Note: the PDK is modified. The flow below ran on IHP SG13G2 with a modified .lib file, in which the cells' delays, pin capacitances and power were randomly rescaled. The results are therefore not those of the original IHP SG13G2. The other PDK files (.lef, .gds, wire RC) are unchanged.

==> src/rtl/laser_turret_emu.sv <==
// rtl/laser_turret_emu.sv - rotating laser turret emulator: quadrature encoder, index pulse, beacon photodiode
// Optional second beacon window: define LASER_EMU_BEACON2_EN.
module laser_turret_emu #(
  parameter logic [15:0] TICKS_PER_REV = 16'd1440
) (
  input  logic        clk,
  input  logic        reset,
  input  logic        enable,
  input  logic        dir,
  input  logic [15:0] step_div,
  input  logic [15:0] beacon_start,
  input  logic [15:0] beacon_end,
  input  logic [15:0] beacon2_start,
  input  logic [15:0] beacon2_end,
  output logic        Laser_cod_A,
  output logic        Laser_cod_B,
  output logic        Laser_sync,
  output logic        Laser_signal,
  output logic [15:0] angle
);

  localparam logic [15:0] LAST_ANGLE = TICKS_PER_REV - 16'd1;

  logic [15:0] prescaler;
  logic        step;
  logic        wrap;
  logic [15:0] angle_next;
  logic [1:0]  quad_next;
  logic        hit;

  // Window test; a window whose start exceeds its end wraps across angle 0.
  function automatic logic in_window(input logic [15:0] a,
                                     input logic [15:0] s,
                                     input logic [15:0] e);
    if (s <= e) return (a >= s) && (a <= e);
    else        return (a >= s) || (a <= e);
  endfunction

  // Step event: prescaler has reached the programmed period while rotating.
  // Using >= lets a lowered step_div take effect on the very next cycle.
  always_comb begin
    step = enable && (prescaler >= step_div);
  end

  // Next angle and wrap detection; dir only matters on a step.
  always_comb begin
    wrap       = dir ? (angle == LAST_ANGLE) : (angle == 16'd0);
    angle_next = angle;
    if (dir) angle_next = wrap ? 16'd0 : angle + 16'd1;
    else     angle_next = wrap ? LAST_ANGLE : angle - 16'd1;
  end

  // Quadrature sequence: forward 00->10->11->01->00, reverse walks it backwards.
  always_comb begin
    quad_next = {Laser_cod_A, Laser_cod_B};
    case ({Laser_cod_A, Laser_cod_B})
      2'b00:   quad_next = dir ? 2'b10 : 2'b01;
      2'b10:   quad_next = dir ? 2'b11 : 2'b00;
      2'b11:   quad_next = dir ? 2'b01 : 2'b10;
      default: quad_next = dir ? 2'b00 : 2'b11;
    endcase
  end

  // Beacon hit for the current angle; window 2 is ORed in only when built in.
`ifdef LASER_EMU_BEACON2_EN
  always_comb begin
    hit = in_window(angle, beacon_start, beacon_end) ||
          in_window(angle, beacon2_start, beacon2_end);
  end
`else
  wire unused_beacon2 = ^{beacon2_start, beacon2_end};
  always_comb begin
    hit = in_window(angle, beacon_start, beacon_end);
  end
`endif

  // Prescaler: counts enabled cycles, clears on each step, frozen while disabled.
  always_ff @(posedge clk) begin
    if (reset)       prescaler <= 16'd0;
    else if (step)   prescaler <= 16'd0;
    else if (enable) prescaler <= prescaler + 16'd1;
  end

  // Position and encoder channels advance together on a step; index pulse marks wraps.
  always_ff @(posedge clk) begin
    if (reset) begin
      angle       <= 16'd0;
      Laser_cod_A <= 1'b0;
      Laser_cod_B <= 1'b0;
      Laser_sync  <= 1'b0;
    end else begin
      Laser_sync <= step && wrap;
      if (step) begin
        angle                      <= angle_next;
        {Laser_cod_A, Laser_cod_B} <= quad_next;
      end
    end
  end

  // Photodiode output lags the angle by one cycle.
  always_ff @(posedge clk) begin
    if (reset) Laser_signal <= 1'b0;
    else       Laser_signal <= hit;
  end

endmodule

==> config.mk <==
export PLATFORM = ihp-sg13g2
export DESIGN_NAME = laser_turret_emu
export DESIGN_NICKNAME = d
export VERILOG_FILES = /design/src/rtl/laser_turret_emu.sv
export SDC_FILE = /design/constraint.sdc
export NUM_CORES = 1
export LEC_CHECK = 0
export BUFFER_PORTS_ARGS = -buffer_cell sg13g2_buf_1
export CORE_ASPECT_RATIO = 1.75
export CORE_MARGIN = 22
export CORE_UTILIZATION = 50
export CTS_CLUSTER_SIZE = 8
export DETAILED_ROUTE_END_ITERATION = 12
export LIB_FILES = /design/modified/sg13g2_stdcell_typ_1p20V_25C.lib
export PLACE_DENSITY = 0.75
export SYNTH_ARGS = -nofsm -noshare
export SYNTH_HDL_FRONTEND = slang
export SYNTH_SLANG_ARGS = --single-unit
==> constraint.sdc <==
create_clock -name clk -period 5.29 [get_ports clk]
set_input_delay 0.529 -clock clk [delete_from_list [all_inputs] [get_ports clk]]
set_output_delay 0.529 -clock clk [all_outputs]
set_load 0.03 [all_outputs]
==> ihp-sg13g2_excerpts/config.mk <==
# From ihp-sg13g2/config.mk (excerpt)
# The design's config.mk overrides what is set with ?=.
export DONT_USE_CELLS += \
sg13g2_lgcp_1 \
sg13g2_sighold \
sg13g2_slgcp_1 \
sg13g2_dfrbp_2
export IO_PLACER_V ?= Metal2
export IO_PLACER_H ?= Metal3
export MIN_ROUTING_LAYER    ?= Metal2
export MAX_ROUTING_LAYER    ?= Metal5
==> ihp-sg13g2_excerpts/tech.lef <==
# From ihp-sg13g2/lef/sg13g2_tech.lef (excerpt)
LAYER Metal2
  TYPE ROUTING ;
  DIRECTION VERTICAL ;
  PITCH 0.48 ;
  WIDTH 0.20 ;
END Metal2
LAYER Metal3
  TYPE ROUTING ;
  DIRECTION HORIZONTAL ;
  PITCH 0.42 ;
  WIDTH 0.20 ;
END Metal3
LAYER Metal4
  TYPE ROUTING ;
  DIRECTION VERTICAL ;
  PITCH 0.48 ;
  WIDTH 0.20 ;
END Metal4
LAYER Metal5
  TYPE ROUTING ;
  DIRECTION HORIZONTAL ;
  PITCH 0.42 ;
  WIDTH 0.20 ;
END Metal5
# From ihp-sg13g2/lef/sg13g2_stdcell.lef (excerpt)
SITE CoreSite
  CLASS CORE ;
  SIZE 0.48 BY 3.78 ;
END CoreSite
==> ihp-sg13g2_excerpts/setRC.tcl <==
# From ihp-sg13g2/setRC.tcl (excerpt)
# Resistance in kohm and capacitance in pF, per um of wire. Final timing uses extracted values instead.
set_layer_rc -layer Metal2 -resistance 2.53519E-03 -capacitance 1.69121E-04
set_layer_rc -layer Metal3 -resistance 1.54329E-03 -capacitance 1.82832E-04
set_layer_rc -layer Metal4 -resistance 6.31424E-04 -capacitance 1.66454E-04
set_layer_rc -layer Metal5 -resistance 6.84051E-04 -capacitance 8.57431E-05
set_wire_rc -signal -resistance 2.07259E-03 -capacitance 1.73072E-04
set_wire_rc -clock -resistance 2.48603E-03 -capacitance 1.44812E-04
==> ihp-sg13g2_excerpts/modified/cells.lib <==
/* modified .lib (not the original values) */
/* An excerpt, not the whole library; the values are the modified ones that the flow read. It holds,
   for a selection of cell families, the type with the most instances after synthesis of the first
   run. It also covers part of the worst setup path after layout of the first run. Delay tables are
   given for some arcs of that path, cut to the rows and columns near its slews and loads. Further
   tables are examples, with their first few index points only. Everything else is left out. */
/* /design/modified/sg13g2_stdcell_typ_1p20V_25C.lib (modified) */
library (sg13g2_stdcell_typ_1p20V_25C) {
  delay_model : table_lookup;
  capacitive_load_unit (1,pf);
  leakage_power_unit : "1pW";
  time_unit : "1ns";
  voltage_unit : "1V";
  nom_voltage : 1.2;
  power_lut_template (POWER_7x7ds1) {
    variable_1 : input_transition_time;
    variable_2 : total_output_net_capacitance;
  }
  lu_table_template (TIMING_DELAY_7x7ds1) {
    variable_1 : input_net_transition;
    variable_2 : total_output_net_capacitance;
  }
  power_lut_template (passive_POWER_7x1ds1) {
    variable_1 : input_transition_time;
  }
  cell (sg13g2_a21oi_1) {
    area : 9.072;
    cell_leakage_power : 156.833;
    pin (Y) {
      direction : "output";
      function : "!((A1*A2)+B1)";
      timing () {
        related_pin : "A1";
        timing_sense : negative_unate;
        timing_type : combinational;
        cell_rise (TIMING_DELAY_7x7ds1) {
          index_1 ("0.0186, 0.0966");
          index_2 ("0.001, 0.0234, 0.039");
          values ( \
            "0.0609833, 0.232314, 0.349357", \
            "0.0944421, 0.274511, 0.392105" \
          );
        }
      }
    }
    pin (A1) {
      direction : "input";
      capacitance : 0.00241114;
    }
    pin (A2) {
      direction : "input";
      capacitance : 0.00243959;
    }
    pin (B1) {
      direction : "input";
      capacitance : 0.00230263;
    }
  }
  cell (sg13g2_and2_1) {
    area : 9.072;
    cell_leakage_power : 111.464;
    pin (X) {
      direction : "output";
      function : "(A*B)";
      timing () {
        related_pin : "A";
        timing_sense : positive_unate;
        timing_type : combinational;
        cell_rise (TIMING_DELAY_7x7ds1) {
          index_1 ("0.0186, 0.0966, 0.174");
          index_2 ("0.001, 0.0234, 0.039");
          values ( \
            "0.104087, 0.212079, 0.280692", \
            "0.154625, 0.264145, 0.332639", \
            "0.187789, 0.298606, 0.367455" \
          );
        }
      }
    }
    pin (A) {
      direction : "input";
      capacitance : 0.00284767;
    }
    pin (B) {
      direction : "input";
      capacitance : 0.00284045;
    }
  }
  cell (sg13g2_buf_1) {
    area : 7.2576;
    cell_leakage_power : 109.214;
    pin (X) {
      direction : "output";
      function : "A";
      timing () {
        related_pin : "A";
        timing_sense : positive_unate;
        timing_type : combinational;
        cell_fall (TIMING_DELAY_7x7ds1) {
          index_1 ("0.0186, 0.0966, 0.174, 0.3294");
          index_2 ("0.001, 0.0234, 0.039");
          values ( \
            "0.093803, 0.192046, 0.254138", \
            "0.152157, 0.253002, 0.315211", \
            "0.187649, 0.290966, 0.353369", \
            "0.236251, 0.346368, 0.408603" \
          );
        }
      }
    }
    pin (A) {
      direction : "input";
      capacitance : 0.00192388;
    }
  }
  cell (sg13g2_dfrbpq_1) {
    area : 48.9888;
    cell_leakage_power : 699.407;
    pin (Q) {
      direction : "output";
      function : "IQ";
      timing () {
        related_pin : "CLK";
        timing_sense : non_unate;
        timing_type : rising_edge;
        cell_rise (TIMING_DELAY_7x7ds1) {
          index_1 ("0.0186, 0.0966, 0.174");
          index_2 ("0.001, 0.0234, 0.039");
          values ( \
            "0.151623, 0.214909, 0.256926", \
            "0.188067, 0.251911, 0.29404", \
            "0.212965, 0.276693, 0.318811" \
          );
        }
      }
    }
    pin (CLK) {
      direction : "input";
      capacitance : 0.00238192;
      internal_power () {
        rise_power (passive_POWER_7x1ds1) {
          index_1 ("0.0186, 0.0966");
          values ( \
            "0.0109363, 0.0105539" \
          );
        }
      }
    }
    pin (D) {
      direction : "input";
      capacitance : 0.00122087;
    }
    pin (RESET_B) {
      direction : "input";
      capacitance : 0.00437453;
    }
    ff (IQ,IQN) {
      clear : "RESET_B'";
      clocked_on : "CLK";
      next_state : "D";
    }
  }
  cell (sg13g2_inv_1) {
    area : 5.4432;
    cell_leakage_power : 74.3438;
    pin (Y) {
      direction : "output";
      function : "!(A)";
      timing () {
        related_pin : "A";
        timing_sense : negative_unate;
        timing_type : combinational;
        cell_rise (TIMING_DELAY_7x7ds1) {
          index_1 ("0.0186, 0.0966, 0.174");
          index_2 ("0.001, 0.0234, 0.039");
          values ( \
            "0.0224155, 0.0925376, 0.139669", \
            "0.0434184, 0.138843, 0.187853", \
            "0.0539106, 0.175523, 0.230248" \
          );
        }
      }
    }
    pin (A) {
      direction : "input";
      capacitance : 0.00318287;
    }
  }
  cell (sg13g2_mux2_1) {
    area : 18.144;
    cell_leakage_power : 335.021;
    pin (X) {
      direction : "output";
      function : "(!S*A0)+(S*A1)";
      timing () {
        related_pin : "A0";
        timing_sense : positive_unate;
        timing_type : combinational;
        cell_rise (TIMING_DELAY_7x7ds1) {
          index_1 ("0.0186, 0.0966, 0.174");
          index_2 ("0.001, 0.0234");
          values ( \
            "0.103424, 0.195873", \
            "0.149915, 0.242799", \
            "0.181552, 0.275605" \
          );
        }
      }
    }
    pin (A0) {
      direction : "input";
      capacitance : 0.00275274;
    }
    pin (A1) {
      direction : "input";
      capacitance : 0.00285576;
    }
    pin (S) {
      direction : "input";
      capacitance : 0.00499981;
    }
  }
  cell (sg13g2_nand2b_1) {
    area : 9.072;
    cell_leakage_power : 199.358;
    pin (Y) {
      direction : "output";
      function : "!(!A_N*B)";
      internal_power () {
        related_pin : "B";
        rise_power (POWER_7x7ds1) {
          index_1 ("0.0186, 0.0966");
          index_2 ("0.001, 0.0234");
          values ( \
            "0.00277043, 0.00297806", \
            "0.00257425, 0.00279919" \
          );
        }
      }
    }
    pin (A_N) {
      direction : "input";
      capacitance : 0.00177132;
    }
    pin (B) {
      direction : "input";
      capacitance : 0.00239004;
    }
  }
  cell (sg13g2_nand4_1) {
    area : 10.8864;
    pin (Y) {
      direction : "output";
      function : "!(A*B*C*D)";
      timing () {
        related_pin : "C";
        timing_sense : negative_unate;
        timing_type : combinational;
        cell_fall (TIMING_DELAY_7x7ds1) {
          index_1 ("0.0966, 0.174");
          index_2 ("0.001, 0.0234");
          values ( \
            "0.109034, 0.298586", \
            "0.127674, 0.325697" \
          );
        }
      }
    }
    pin (A) {
      direction : "input";
      capacitance : 0.00226811;
    }
    pin (B) {
      direction : "input";
      capacitance : 0.00237817;
    }
    pin (C) {
      direction : "input";
      capacitance : 0.00239297;
    }
    pin (D) {
      direction : "input";
      capacitance : 0.00236948;
    }
  }
  cell (sg13g2_nor2b_1) {
    area : 9.072;
    cell_leakage_power : 110.719;
    pin (Y) {
      direction : "output";
      function : "!(A+!B_N)";
      internal_power () {
        related_pin : "B_N";
        rise_power (POWER_7x7ds1) {
          index_1 ("0.0186, 0.0966, 0.174");
          index_2 ("0.001, 0.0234, 0.039");
          values ( \
            "0.0044095, 0.00457853, 0.00456646", \
            "0.00430881, 0.00452517, 0.00461985", \
            "0.00427511, 0.00447384, 0.00448073" \
          );
        }
      }
    }
    pin (A) {
      direction : "input";
      capacitance : 0.00271884;
    }
    pin (B_N) {
      direction : "input";
      capacitance : 0.00210731;
    }
  }
  cell (sg13g2_nor4_1) {
    area : 10.8864;
    pin (Y) {
      direction : "output";
      function : "!(A+B+C+D)";
      timing () {
        related_pin : "B";
        timing_sense : negative_unate;
        timing_type : combinational;
        cell_rise (TIMING_DELAY_7x7ds1) {
          index_1 ("0.0186, 0.0966, 0.174");
          index_2 ("0.001, 0.0234");
          values ( \
            "0.187544, 0.638509", \
            "0.229899, 0.682941", \
            "0.258224, 0.718438" \
          );
        }
      }
    }
    pin (A) {
      direction : "input";
      capacitance : 0.00277768;
    }
    pin (B) {
      direction : "input";
      capacitance : 0.00279279;
    }
    pin (C) {
      direction : "input";
      capacitance : 0.00276427;
    }
    pin (D) {
      direction : "input";
      capacitance : 0.00263431;
    }
  }
  cell (sg13g2_o21ai_1) {
    area : 9.072;
    cell_leakage_power : 108.91;
    pin (Y) {
      direction : "output";
      function : "!((A1+A2)*B1)";
      timing () {
        related_pin : "A1";
        timing_sense : negative_unate;
        timing_type : combinational;
        cell_rise (TIMING_DELAY_7x7ds1) {
          index_1 ("0.0966, 0.174");
          index_2 ("0.001, 0.0234, 0.039");
          values ( \
            "0.12872, 0.345643, 0.490957", \
            "0.153743, 0.383083, 0.528929" \
          );
        }
      }
    }
    pin (A1) {
      direction : "input";
      capacitance : 0.00394471;
    }
    pin (A2) {
      direction : "input";
      capacitance : 0.0039085;
    }
    pin (B1) {
      direction : "input";
      capacitance : 0.00375527;
    }
  }
  cell (sg13g2_or4_1) {
    area : 14.5152;
    cell_leakage_power : 130.314;
    pin (X) {
      direction : "output";
      function : "(A+B+C+D)";
      timing () {
        related_pin : "C";
        timing_sense : positive_unate;
        timing_type : combinational;
        cell_fall (TIMING_DELAY_7x7ds1) {
          index_1 ("0.0966, 0.174, 0.3294");
          index_2 ("0.001, 0.0234");
          values ( \
            "0.272448, 0.396383", \
            "0.302788, 0.427935", \
            "0.351064, 0.480444" \
          );
        }
      }
    }
    pin (A) {
      direction : "input";
      capacitance : 0.00212204;
    }
    pin (B) {
      direction : "input";
      capacitance : 0.00204766;
    }
    pin (C) {
      direction : "input";
      capacitance : 0.0020208;
    }
    pin (D) {
      direction : "input";
      capacitance : 0.00195348;
    }
  }
  cell (sg13g2_tiehi) {
    area : 7.2576;
    cell_leakage_power : 77.8086;
    pin (L_HI) {
      direction : "output";
      function : "1";
    }
  }
  cell (sg13g2_xor2_1) {
    area : 14.5152;
    cell_leakage_power : 168.183;
    pin (X) {
      direction : "output";
      function : "(A^B)";
      timing () {
        related_pin : "A";
        timing_sense : non_unate;
        timing_type : combinational;
        cell_rise (TIMING_DELAY_7x7ds1) {
          index_1 ("0.0186, 0.0966");
          index_2 ("0.001, 0.0234");
          values ( \
            "0.0833912, 0.270747", \
            "0.124022, 0.317749" \
          );
        }
      }
    }
    pin (A) {
      direction : "input";
      capacitance : 0.00465367;
    }
    pin (B) {
      direction : "input";
      capacitance : 0.00415984;
    }
  }
}
(results with the modified .lib)
# --- After elaboration in Yosys (flattened, before gate mapping) ---
# Cells that the tools add are included.
classes:
  bitwise_logic: 0
  n_addsub: 3
  magnitude_cmp: 4
  div_mod_pow: 0
  eq_ne: 3
  reduce_logical: 7
  mux: 10
  shift: 0
  n_mul: 0
op_table:
  columns: ["cell", "n"]
  rows:
  - ["2-to-1 mux 16 bit", 3]
  - ["adder 16 x 1 -> 16 bit (second input constant)", 2]
  - ["greater-or-equal comparator 16 bit", 2]
  - ["<= comparator 16 bit", 2]
  - ["equality test 16 x 11 -> 1 bit (second input constant)", 1]
  - ["zero test 16 bit", 1]
  - ["subtractor 16 x 1 -> 16 bit (second input constant)", 1]
  - ["2-to-1 mux 2 bit", 4]
  - ["one-hot mux 2 bit (3 select lines)", 1]
  - ["equality test 2 bit (second input constant)", 2]
  - ["logical AND 1 bit", 3]
  - ["zero test 2 bit", 1]
  - ["2-to-1 mux 1 bit", 2]
  - ["OR reduction 2 bit", 1]
  - ["logical OR 1 bit", 1]
word_totals:
  wordCells: 33
  latchBits: 0
  reg_bits: 36
  ram_bits: 0
  romBits: 0
  mem_count: 0
  output_inout_bits: 20
  in_bits: 84

# --- Longest topological paths before layout ---
# Gate-level depths: netlist of the first run.
depth:
  ltp_word: 4
  depth_mapped: 11
  mapped_depth_nobuf: 8

# --- Worst setup path after synthesis of the first run ---
# OpenSTA, ideal clock, no wires.
synth_timing:
  kind: "flip-flop to flip-flop"
  from: "register angle[4]"
  to: "register angle[14]"
  required_ns: 5.162
  path_buffers: 3
  path_stages_with_launch: 12
  slack_ns: 2.934
  synth_period_minus_slack_ns: 2.356
  arrival_ns: 2.228
  path_cell_list: "dfrbpq_1 buf_8 and4_1 nand3_1 buf_4 nor4_2 nand4_1 buf_4 nor3_2 a21oi_1 or3_1 a21oi_2"
synth_between:
  elab_chain_len: 4
  elab_cells_between_ends: 8
  cone_classes: "2 x add/sub; 1 x eq/ne; 4 x mux; 1 x reduce/logical"
synth_rtl:
  columns: ["element", "line", "rtl"]
  rows:
  - ["start: declaration", "19", "output logic [15:0] angle"]
  - ["start signal: assignment", "94", "angle <= angle_next;"]
  - ["branches (longest 3 deep; another with subtractor 16 x 1 -> 16 bit)", null, null]
  - ["2-to-1 mux 16 bit *", "49", "if (dir) angle_next = wrap ? 16'd0 : angle + 16'd1;"]
# Every way passes the cells marked *.
# A chain may end at the register's enable or synchronous reset.

# --- Worst setup path after layout of the first run ---
layout_timing:
  from: "input port step_div[10]"
  to: "register angle[1]"
layout_between:
  elab_chain_len: 2
layout_rtl:
  columns: ["element", "line", "rtl"]
  rows:
  - ["start: declaration", "10", "input logic [15:0] step_div,"]
  - ["greater-or-equal comparator 16 bit", "42", "step = enable && (prescaler >= step_div);"]
  - ["logical AND 1 bit", "42", null]
# Every way passes these cells.

# --- Use of the excerpt's cells after synthesis of the first run ---
synth_cell_usage:
  columns: ["cell", "n", "area_um2"]
  rows:
  - ["nor2b_1", 49, 444.5]
  - ["inv_1", 43, 234.1]
  - ["nand2b_1", 39, 353.8]
  - ["o21ai_1", 39, 353.8]
  - ["dfrbpq_1", 36, 1763.6]
  - ["a21oi_1", 33, 299.4]
  - ["buf_1", 24, 174.2]
  - ["xor2_1", 20, 290.3]
  - ["nand4_1", 15, 163.3]
  - ["nor4_1", 13, 141.5]
  - ["and2_1", 9, 81.6]
  - ["or4_1", 5, 72.6]
  - ["mux2_1", 3, 54.4]
  - ["tiehi", 1, 7.3]
  - ["types not in the excerpt (20)", 193, 2069.8]
  - ["total", 522, 6504.2]

# --- Slew, load and delay along the final worst setup path of the first run ---
# Extracted parasitics: loads include the wires, and delays are computed at the effective capacitance, not at the whole load.
layout_launch:
  kind: "input port to flip-flop"
  port_arrival_ns: 0.5290
layout_path_arcs:
  columns: ["cell", "pins", "edge_in_out", "input_wire_delay_ns", "in_slew_ns", "output_load_pF", "arc_delay_ns"]
  rows:
  - ["buf_1", "A to X", "fall to fall", 0.0000, 0.0001, 0.0073, 0.1073]
  - ["nor2b_1", "B_N to Y", "fall to fall", 0.0001, 0.0553, 0.0079, 0.1544]
  - ["nor4_1", "B to Y", "fall to rise", 0.0000, 0.0769, 0.0080, 0.3605]
  - ["nand3_1", "B to Y", "rise to fall", 0.0001, 0.3211, 0.0101, 0.2022]
  - ["o21ai_1", "A1 to Y", "fall to rise", 0.0002, 0.1485, 0.0061, 0.1972]
  - ["nand4_1", "C to Y", "rise to fall", 0.0000, 0.1447, 0.0113, 0.2104]
  - ["buf_1", "A to X", "fall to fall", 0.0001, 0.1788, 0.0330, 0.3308]
  - ["buf_1", "A to X", "fall to fall", 0.0004, 0.1937, 0.0341, 0.3405]
  - ["buf_1", "A to X", "fall to fall", 0.0007, 0.1999, 0.0270, 0.3143]
  - ["or4_1", "C to X", "fall to fall", 0.0004, 0.1622, 0.0032, 0.3105]
  - ["nand2_1", "B to Y", "fall to rise", 0.0000, 0.0621, 0.0018, 0.0451]
layout_path_end:
  arrival_ns: 3.1043
  required_ns: 5.5060
  slack_ns: 2.4016

(results with the modified .lib)
==> results.md, run 1 <==
- Fin. max-slew vios: 0
- Number of CTS-inserted buffers: 9
- IO Count: between 100 and 150
- WP data required: between 5 and 6 ns
- CTS resizes: 0
- Final period util: 0.546
- Commonest non-fill, non-tap cells in the layout: buf_1, nor2b_1, nor2_1
- Hold_ws: about 0.34 ns
- Clock Tree Buf Depth: 2
- Max-fanout violation count: 0
- Routed via count: around 3800
- Number of synthesized register bits: 36
- Setup violations, final: 0
- Final hold viol count: 0
- Worst path bufs/invs: 4
- Kind of cell adding the most delay to the critical path: simple AND/OR/NAND/NOR gates
- RSZ-0062 raised after global routing: no
- Seq/Total Area, Yosys: 0.271
- CP cell instances: buf_1, nor2b_1, nor4_1, nand3_1, o21ai_1, nand4_1, buf_1, buf_1, buf_1, or4_1, nand2_1
- Fin nets: 705
- Synth Warn #: 1
- Flop2flop setup slack: 2.48 ns
- Starting density of the core: 0.514
- R2R Path End: angle[1]
- Metal3 WL: 5060 um
- Min cycle time layout: 2.89 ns
- Via-to-Cell Ratio: 6.11
- R2R depth: 10
- Die Ht: 195 um
- CP max stage delay: 0.36 ns
- Pre-CTS setup slack: approximately 2.1 ns
- GRT Total Usage: 0.0771
- 1st-iter DRT viols: around 250
- Worst EP arrival: 3.10 ns
- Ant. Diodes: 0
- Dpl hpwl: around 12000 um
- WP depth: 11
- Row count: 39
- WL per Instance: 22.8 um
- CTS sink cnt: 36
- Crit path launch: step_div[10]
- CP Class: input port to flip-flop
- Share of cells above drive strength 1: 0.0305
- Post-Synthesis Cells: around 520
- Drt pass-1 iters: 5
- Clock latency on the worst-skew pair: 0.33 ns
- Leak: 464 nW
- Final GP Congestion: 0.534
- Worst Setup End Kind: flip-flop
- Outcome: completed
- Min-Delay Path Class: flip-flop to flip-flop
- Worst Tran Pin Value: 0.547 ns
- Fmax: 0.346 GHz
- Final worst slack: 2.40 ns
- CP max stage cell: nor4_1
- Filler cells: 751
- DR WL Metal4: 693 um
- Hold-fix buffers at CTS: 0
- Postcts setup bufs: 0
- Max-cap violations: 0
- Reg clk slew, reported paths: 0.05 ns
- Startpoint types: input port
- Count of distinct cell types in the synthesized netlist: 34
- H-tree depth: 3
- Metal2 WL: between 8000 and 9000 um
- Buffers on Ports: between 70 and 80
- Synthesis-to-finish area growth: 12.2%
- Core footprint: between 10000 and 15000 um^2
- Post-Route WL: ~14000 um
- Largest net degree at the start of global routing: 9
- Slew headroom: 0.782
- Cell Area, Synth: roughly 6500 um^2
- Clock Root Buffer: buf_8
- Average size of a mapped cell: 12.5 um^2
- Cell mode on critical path: buf_1
- Die area: approximately 25000 um^2
- CP endpoint: angle[1]
- Clock Skew: 0.00708 ns
- Commonest non-fill, non-tap cell in the layout: buf_1
- First-pass GRT wire length: 22700 um
- Crit-path max FO: 8
- Setup TNS: 0 ns
- Residual DRC: 0
- TritonCTS clock tree: done
- Chip width: approximately 130 um
- Tap cells: 0
- Remaining Overflow, GRT: 0
- Routed Antenna Nets: 0
- FF-to-FF Start: prescaler[10]
- Power per cell area: 97.6 nW/um^2
- VDD IR-drop max: approximately 1.1 mV
- Initial antenna violation count: 0
- Vias in the first global route: around 3500
==> per-layer routing <==
layer | track usage | up-vias | part of all wire
Metal1 | - | 1976 | -
Metal2 | 0.234 | 1697 | 0.60
Metal3 | 0.0925 | 131 | 0.36
Metal4 | 0 | 2 | 0.049
Metal5 | 0 | - | 0.00014
==> tightest hold or removal path, delay by kind of cell, from the launching register on <==
family / cells / cell delay [ns]
AOI/OAI and AO/OA: 1 / 0.07
DFF: 1 / 0.19
and+or+nand+nor: 1 / 0.04
==> cell type report <==
cell class | instances | area, um^2 | area share
clock buffer | 13 | 249 | 0.0340
inverter | 43 | 234 | 0.0321
multi-input combinational | 401 | 4110 | 0.563
sequential | 36 | 1760 | 0.242
tie | 36 | 261 | 0.0358
timing repair buffer | 94 | 682 | 0.0934
==> per-stage QoR <==
| stage | instance area, um^2 | instances | total power [mW] | utilization |
|---|---|---|---|---|
| after detailed placement | 7050 | 610 | 0.442 | 0.557 |
| after floorplan | 6760 | 557 | 0.418 | - |
| final | 7300 | 623 | 0.713 | 0.576 |
| after global routing | 7300 | 623 | 0.736 | 0.576 |
| after CTS | 7300 | 623 | 0.716 | 0.576 |
| after global placement | 7050 | 610 | 0.440 | 0.557 |
==> flip-flops by register name, indices dropped and copies added, names as in the netlist <==
| name | cells |
|---|---|
| Laser_cod_A | 1 |
| prescaler | 16 |
| Laser_cod_B | 1 |
| Laser_sync | 1 |
| angle | 16 |
| Laser_signal | 1 |
==> how the worst min path moves through the flow <==
stage / start / end / slack [ns] / cells after the start
3_3_place_gp: Laser_cod_B / Laser_cod_B / 0.31 / 2
2_1_floorplan: prescaler[12] / prescaler[12] / 0.36 / 2
5_1_grt: Laser_cod_A / Laser_cod_A / 0.37 / 2
6_report: Laser_cod_A / Laser_cod_A / 0.34 / 2
3_5_place_dp: Laser_cod_A / Laser_cod_A / 0.33 / 2
4_1_cts: Laser_cod_A / Laser_cod_A / 0.34 / 2
==> cell usage after synthesis (all sizes together) <==
cell type   n  share of area
tiehi       1         0.0011
nor3       10          0.016
o21ai      39          0.054
nor4       16          0.032
nand2b     39          0.054
a221oi     17          0.038
inv        43          0.036
nand2      23          0.026
xor2       20          0.045
nand3      19          0.027
nand3b      6          0.012
nor2       46          0.051
and2        9          0.013
and4        6          0.013
or3         5         0.0098
mux4        1         0.0059
a21oi      34          0.048
buf        41          0.060
a21o        3         0.0059
dfrbpq     36           0.27
xnor2      17          0.038
or2         5         0.0070
and3        2         0.0039
nor2b      49          0.068
a22oi      12          0.020
nand4      15          0.025
or4         5          0.011
mux2        3         0.0084
==> logic make-up after synthesis <==
logic type / count (synthesis) / synth area share
other: 1 / 0.00112
multiplexers: 4 / 0.0142
buffers and inverters: 84 / 0.0957
flip-flops: 36 / 0.271
AND/OR/NAND/NOR: 255 / 0.369
AO/OA/AOI/OAI: 105 / 0.166
XOR/XNOR: 37 / 0.0826
==> power by group <==
part / internal [mW] / switching (mW) / total [mW]
combinational: 0.0348 / 0.0362 / 0.0711
sequential: 0.365 / 0.00141 / 0.366
clock: 0.204 / 0.0710 / 0.275
Note: power is estimated with default switching activity, not from simulation.
==> run 2: changes to the inputs <==
--- a/config.mk
+++ b/config.mk
@@ -5,6 +5,7 @@
 export SDC_FILE = /design/constraint.sdc
 export NUM_CORES = 1
 export LEC_CHECK = 0
+export ABC_AREA = 1
 export BUFFER_PORTS_ARGS = -buffer_cell sg13g2_buf_1
 export CORE_ASPECT_RATIO = 1.75
 export CORE_MARGIN = 22
@@ -12,7 +13,7 @@
 export CTS_CLUSTER_SIZE = 8
 export DETAILED_ROUTE_END_ITERATION = 12
 export LIB_FILES = /design/modified/sg13g2_stdcell_typ_1p20V_25C.lib
-export PLACE_DENSITY = 0.75
+export PLACE_DENSITY = 0.78
 export SYNTH_ARGS = -nofsm -noshare
 export SYNTH_HDL_FRONTEND = slang
 export SYNTH_SLANG_ARGS = --single-unit
==> constraint.sdc (replaced) <==
create_clock -name clk -period 2.4 [get_ports clk]
set_input_delay 0.24 -clock clk [delete_from_list [all_inputs] [get_ports clk]]
set_output_delay 0.24 -clock clk [all_outputs]
set_load 0.03 [all_outputs]
(results with the modified .lib)
==> run 2 against run 1 <==
Cell count is 27% higher; critical path depth is 3 higher; worst setup slack got worse by 1.9 ns; design area is 4.1% higher; die area increased by 2.2%; total power up 120%; hold slack got worse by 0.11 ns; synthesized cell count rose by 30%; sequential share of layout area shrank 0.95 points; largest cell class unchanged; largest power group unchanged; highest routed layer is now Metal4.
==> results.md, run 2 <==
- Max-fanout violation count: 0
- Average size of a mapped cell: 9.86 um^2
- Remaining Overflow, GRT: 0
- Flop2flop setup slack: 0.50 ns
- R2R depth: 14
- Kind of cell adding the most delay to the critical path: simple AND/OR/NAND/NOR gates
- Fin. max-slew vios: 0
- Final Util: 0.575
- Worst hold path cell count: 4
- Clock Tree Buf Depth: 2
- Core footprint: around 13000 um^2
- VDD IR-drop max: 13.5 mV
- Fin nets: between 800 and 900
- Final hold viol count: 0
- Min cycle time layout: 1.90 ns
- Min-Delay Path Class: input port to flip-flop
- CP max stage cell: dfrbpq_1
- Buffers on Ports: 71
- Post-Synthesis Cells: 680
- Die area: 25900 um^2
- Largest registers: angle (16), prescaler (16)
- Instance area at placement: 7350 um^2
- Filler cells: approximately 840
- Clock Skew: approximately 0.0056 ns
- Synth area leaders: dfrbpq_1, nand2_1, inv_1
- Residual DRC: 0
- Slew headroom: 0.869
- Top-count cell post-synth: nand2_1
- RSZ-0062 raised after global routing: no
- Starting density of the core: 0.508
- Share of cells above drive strength 1: 0.0277
- Number of CTS-inserted buffers: 9
- Setup TNS: 0 ns
- Count of distinct cell types in the synthesized netlist: 21
- Synth Warn #: 1
- Worst EP arrival: around 2.1 ns
- IO Count: 104
- Synth area leader: dfrbpq_1
- Reg clk slew, reported paths: approximately 0.05 ns
- Final period util: 0.792
- Ant. Diodes: 0
- CP cell instances: inv_1, nand3_1, inv_1, nand4_1, inv_1, nand4_1, inv_1, nand4_1, nand2_1, nand2_2, o21ai_1, nand2_1, nand2b_1, inv_1
- Vias in the first global route: 3876
- Synth top area share: 0.263
- Register Area: 1760 um^2
- Commonest non-fill, non-tap cell in the layout: nand2_1
- Final GP Congestion: 0.552
- Cell mode on critical path: inv_1
- 1st-iter DRT viols: 224
- Leak: 487 nW
- Final instance area: 7600 um^2
- Number of synthesized register bits: 36
- Die Ht: 197 um
- Row count: 40
- Outcome: completed
- Startpoint types: flip-flop
- Crit-path max FO: 7
- Setup violations, final: 0
- CTS sink cnt: 36
- Clock latency on the worst-skew pair: around 0.33 ns
- Power per cell area: approximately 200 nW/um^2
- Post-Route WL: 14200 um
- Via-to-Cell Ratio: 5.22
- Commonest non-fill, non-tap cells in the layout: nand2_1, inv_1, buf_1
- Worst path bufs/invs: 5
- Tap cells: 0
- Largest net degree at the start of global routing: 9
- Final worst slack: 0.499 ns
- Routed Antenna Nets: 0
- H-tree depth: 3
- Fmax: around 0.53 GHz
- Worst Hold Launch: reset
- GR Util Metal2: 0.226
- Drt pass-1 iters: 4
- Max-cap violations: 0
- Seq/Total Area, Yosys: 0.263
- Worst Tran Pin Value: between 0.3 and 0.4 ns
- Cell Area, Synth: approximately 6700 um^2
- Grt peak-use layer: Metal2
- Chip width: 132 um
- GRT Total Usage: 0.0782
- Initial antenna violation count: 0
- Clock Root Buffer: buf_8
- Grt Metal4 use: 0.00992
- Hold-fix buffers at CTS: 0
- Most used DFF post-synth: dfrbpq_1
- TritonCTS clock tree: done
- Worst hold path endpoint: angle[8]
- CTS resizes: 0
- R2R Path End: angle[11]
- First-pass GRT wire length: 23300 um
- WP data required: 2.63 ns
- CP Class: flip-flop to flip-flop
- Routed via count: 4148
- CP max stage delay: 0.23 ns
- Multi-input combinational cell area: 3700 um^2
- Commonest cells post-synth: nand2_1, inv_1, nand3_1
- Synthesis-to-finish area growth: 13.3%
- Pre-CTS setup slack: 0.354 ns
- WL per Instance: 17.9 um
- Worst Setup End Kind: flip-flop
- Dpl hpwl: 12200 um
- Postcts setup bufs: 0
- Metal3 usage: 0.0950
- FF-to-FF Start: angle[5]
[run 2: power by group]
| part | switching [mW] | total [mW] | internal, mW |
|---|---|---|---|
| registers | 0.00130 | 0.805 | 0.804 |
| clock network | 0.156 | 0.606 | 0.449 |
| logic | 0.0785 | 0.143 | 0.0645 |
[run 2: logic make-up (layout without fill, tap and decap cells)]
family | count (synthesis) | count (layout) | share of synthesized area
and+or+nand+nor | 377 | 377 | 0.455
buffers and inverters | 201 | 280 | 0.184
AOI/OAI and AO/OA | 57 | 57 | 0.0798
DFF | 36 | 36 | 0.263
xor gates and xnor gates | 8 | 8 | 0.0173
other | 1 | 36 | 0.00108
[run 2: worst max path at each step]
stage	start	end	slack, ns	cells past startpoint
floorplan	angle[5]	angle[5]	0.74	17
global placement	step_div[1]	Laser_cod_A	0.36	22
detailed placement	step_div[2]	Laser_cod_A	0.35	22
CTS	prescaler[9]	Laser_cod_B	0.49	15
global route	angle[5]	angle[11]	0.24	14
finish	angle[5]	angle[11]	0.50	14
[run 2: final cells by class]
cell class | instances | share of cell area
clock buffer | 13 | 0.0327
inverter | 180 | 0.131
multi-input combinational | 442 | 0.487
sequential | 36 | 0.232
tie | 36 | 0.0344
timing repair buffer | 87 | 0.0833
[run 2: worst register-to-register path: cells and delay by family, from the launching register on]
family | cells | stage delay, ns
and+or+nand+nor | 8 | 1.00
buffers and inverters | 5 | 0.46
DFF | 1 | 0.23
AOI/OAI and AO/OA | 1 | 0.11
[run 2: metal layers]
metal	routed length, um	part of all wire
Metal2	7880	0.55
Metal3	5050	0.35
Metal4	1310	0.092
Metal5	0	0
[run 2: through the flow]
step | power, mW | std cells | hold WS, ns
6_report | 1.55 | 794 | 0.233
3_3_place_gp | 0.955 | 781 | 0.356
2_1_floorplan | 0.907 | 715 | 0.325
4_1_cts | 1.56 | 794 | 0.225
3_5_place_dp | 0.959 | 781 | 0.362
5_1_grt | 1.61 | 794 | 0.243
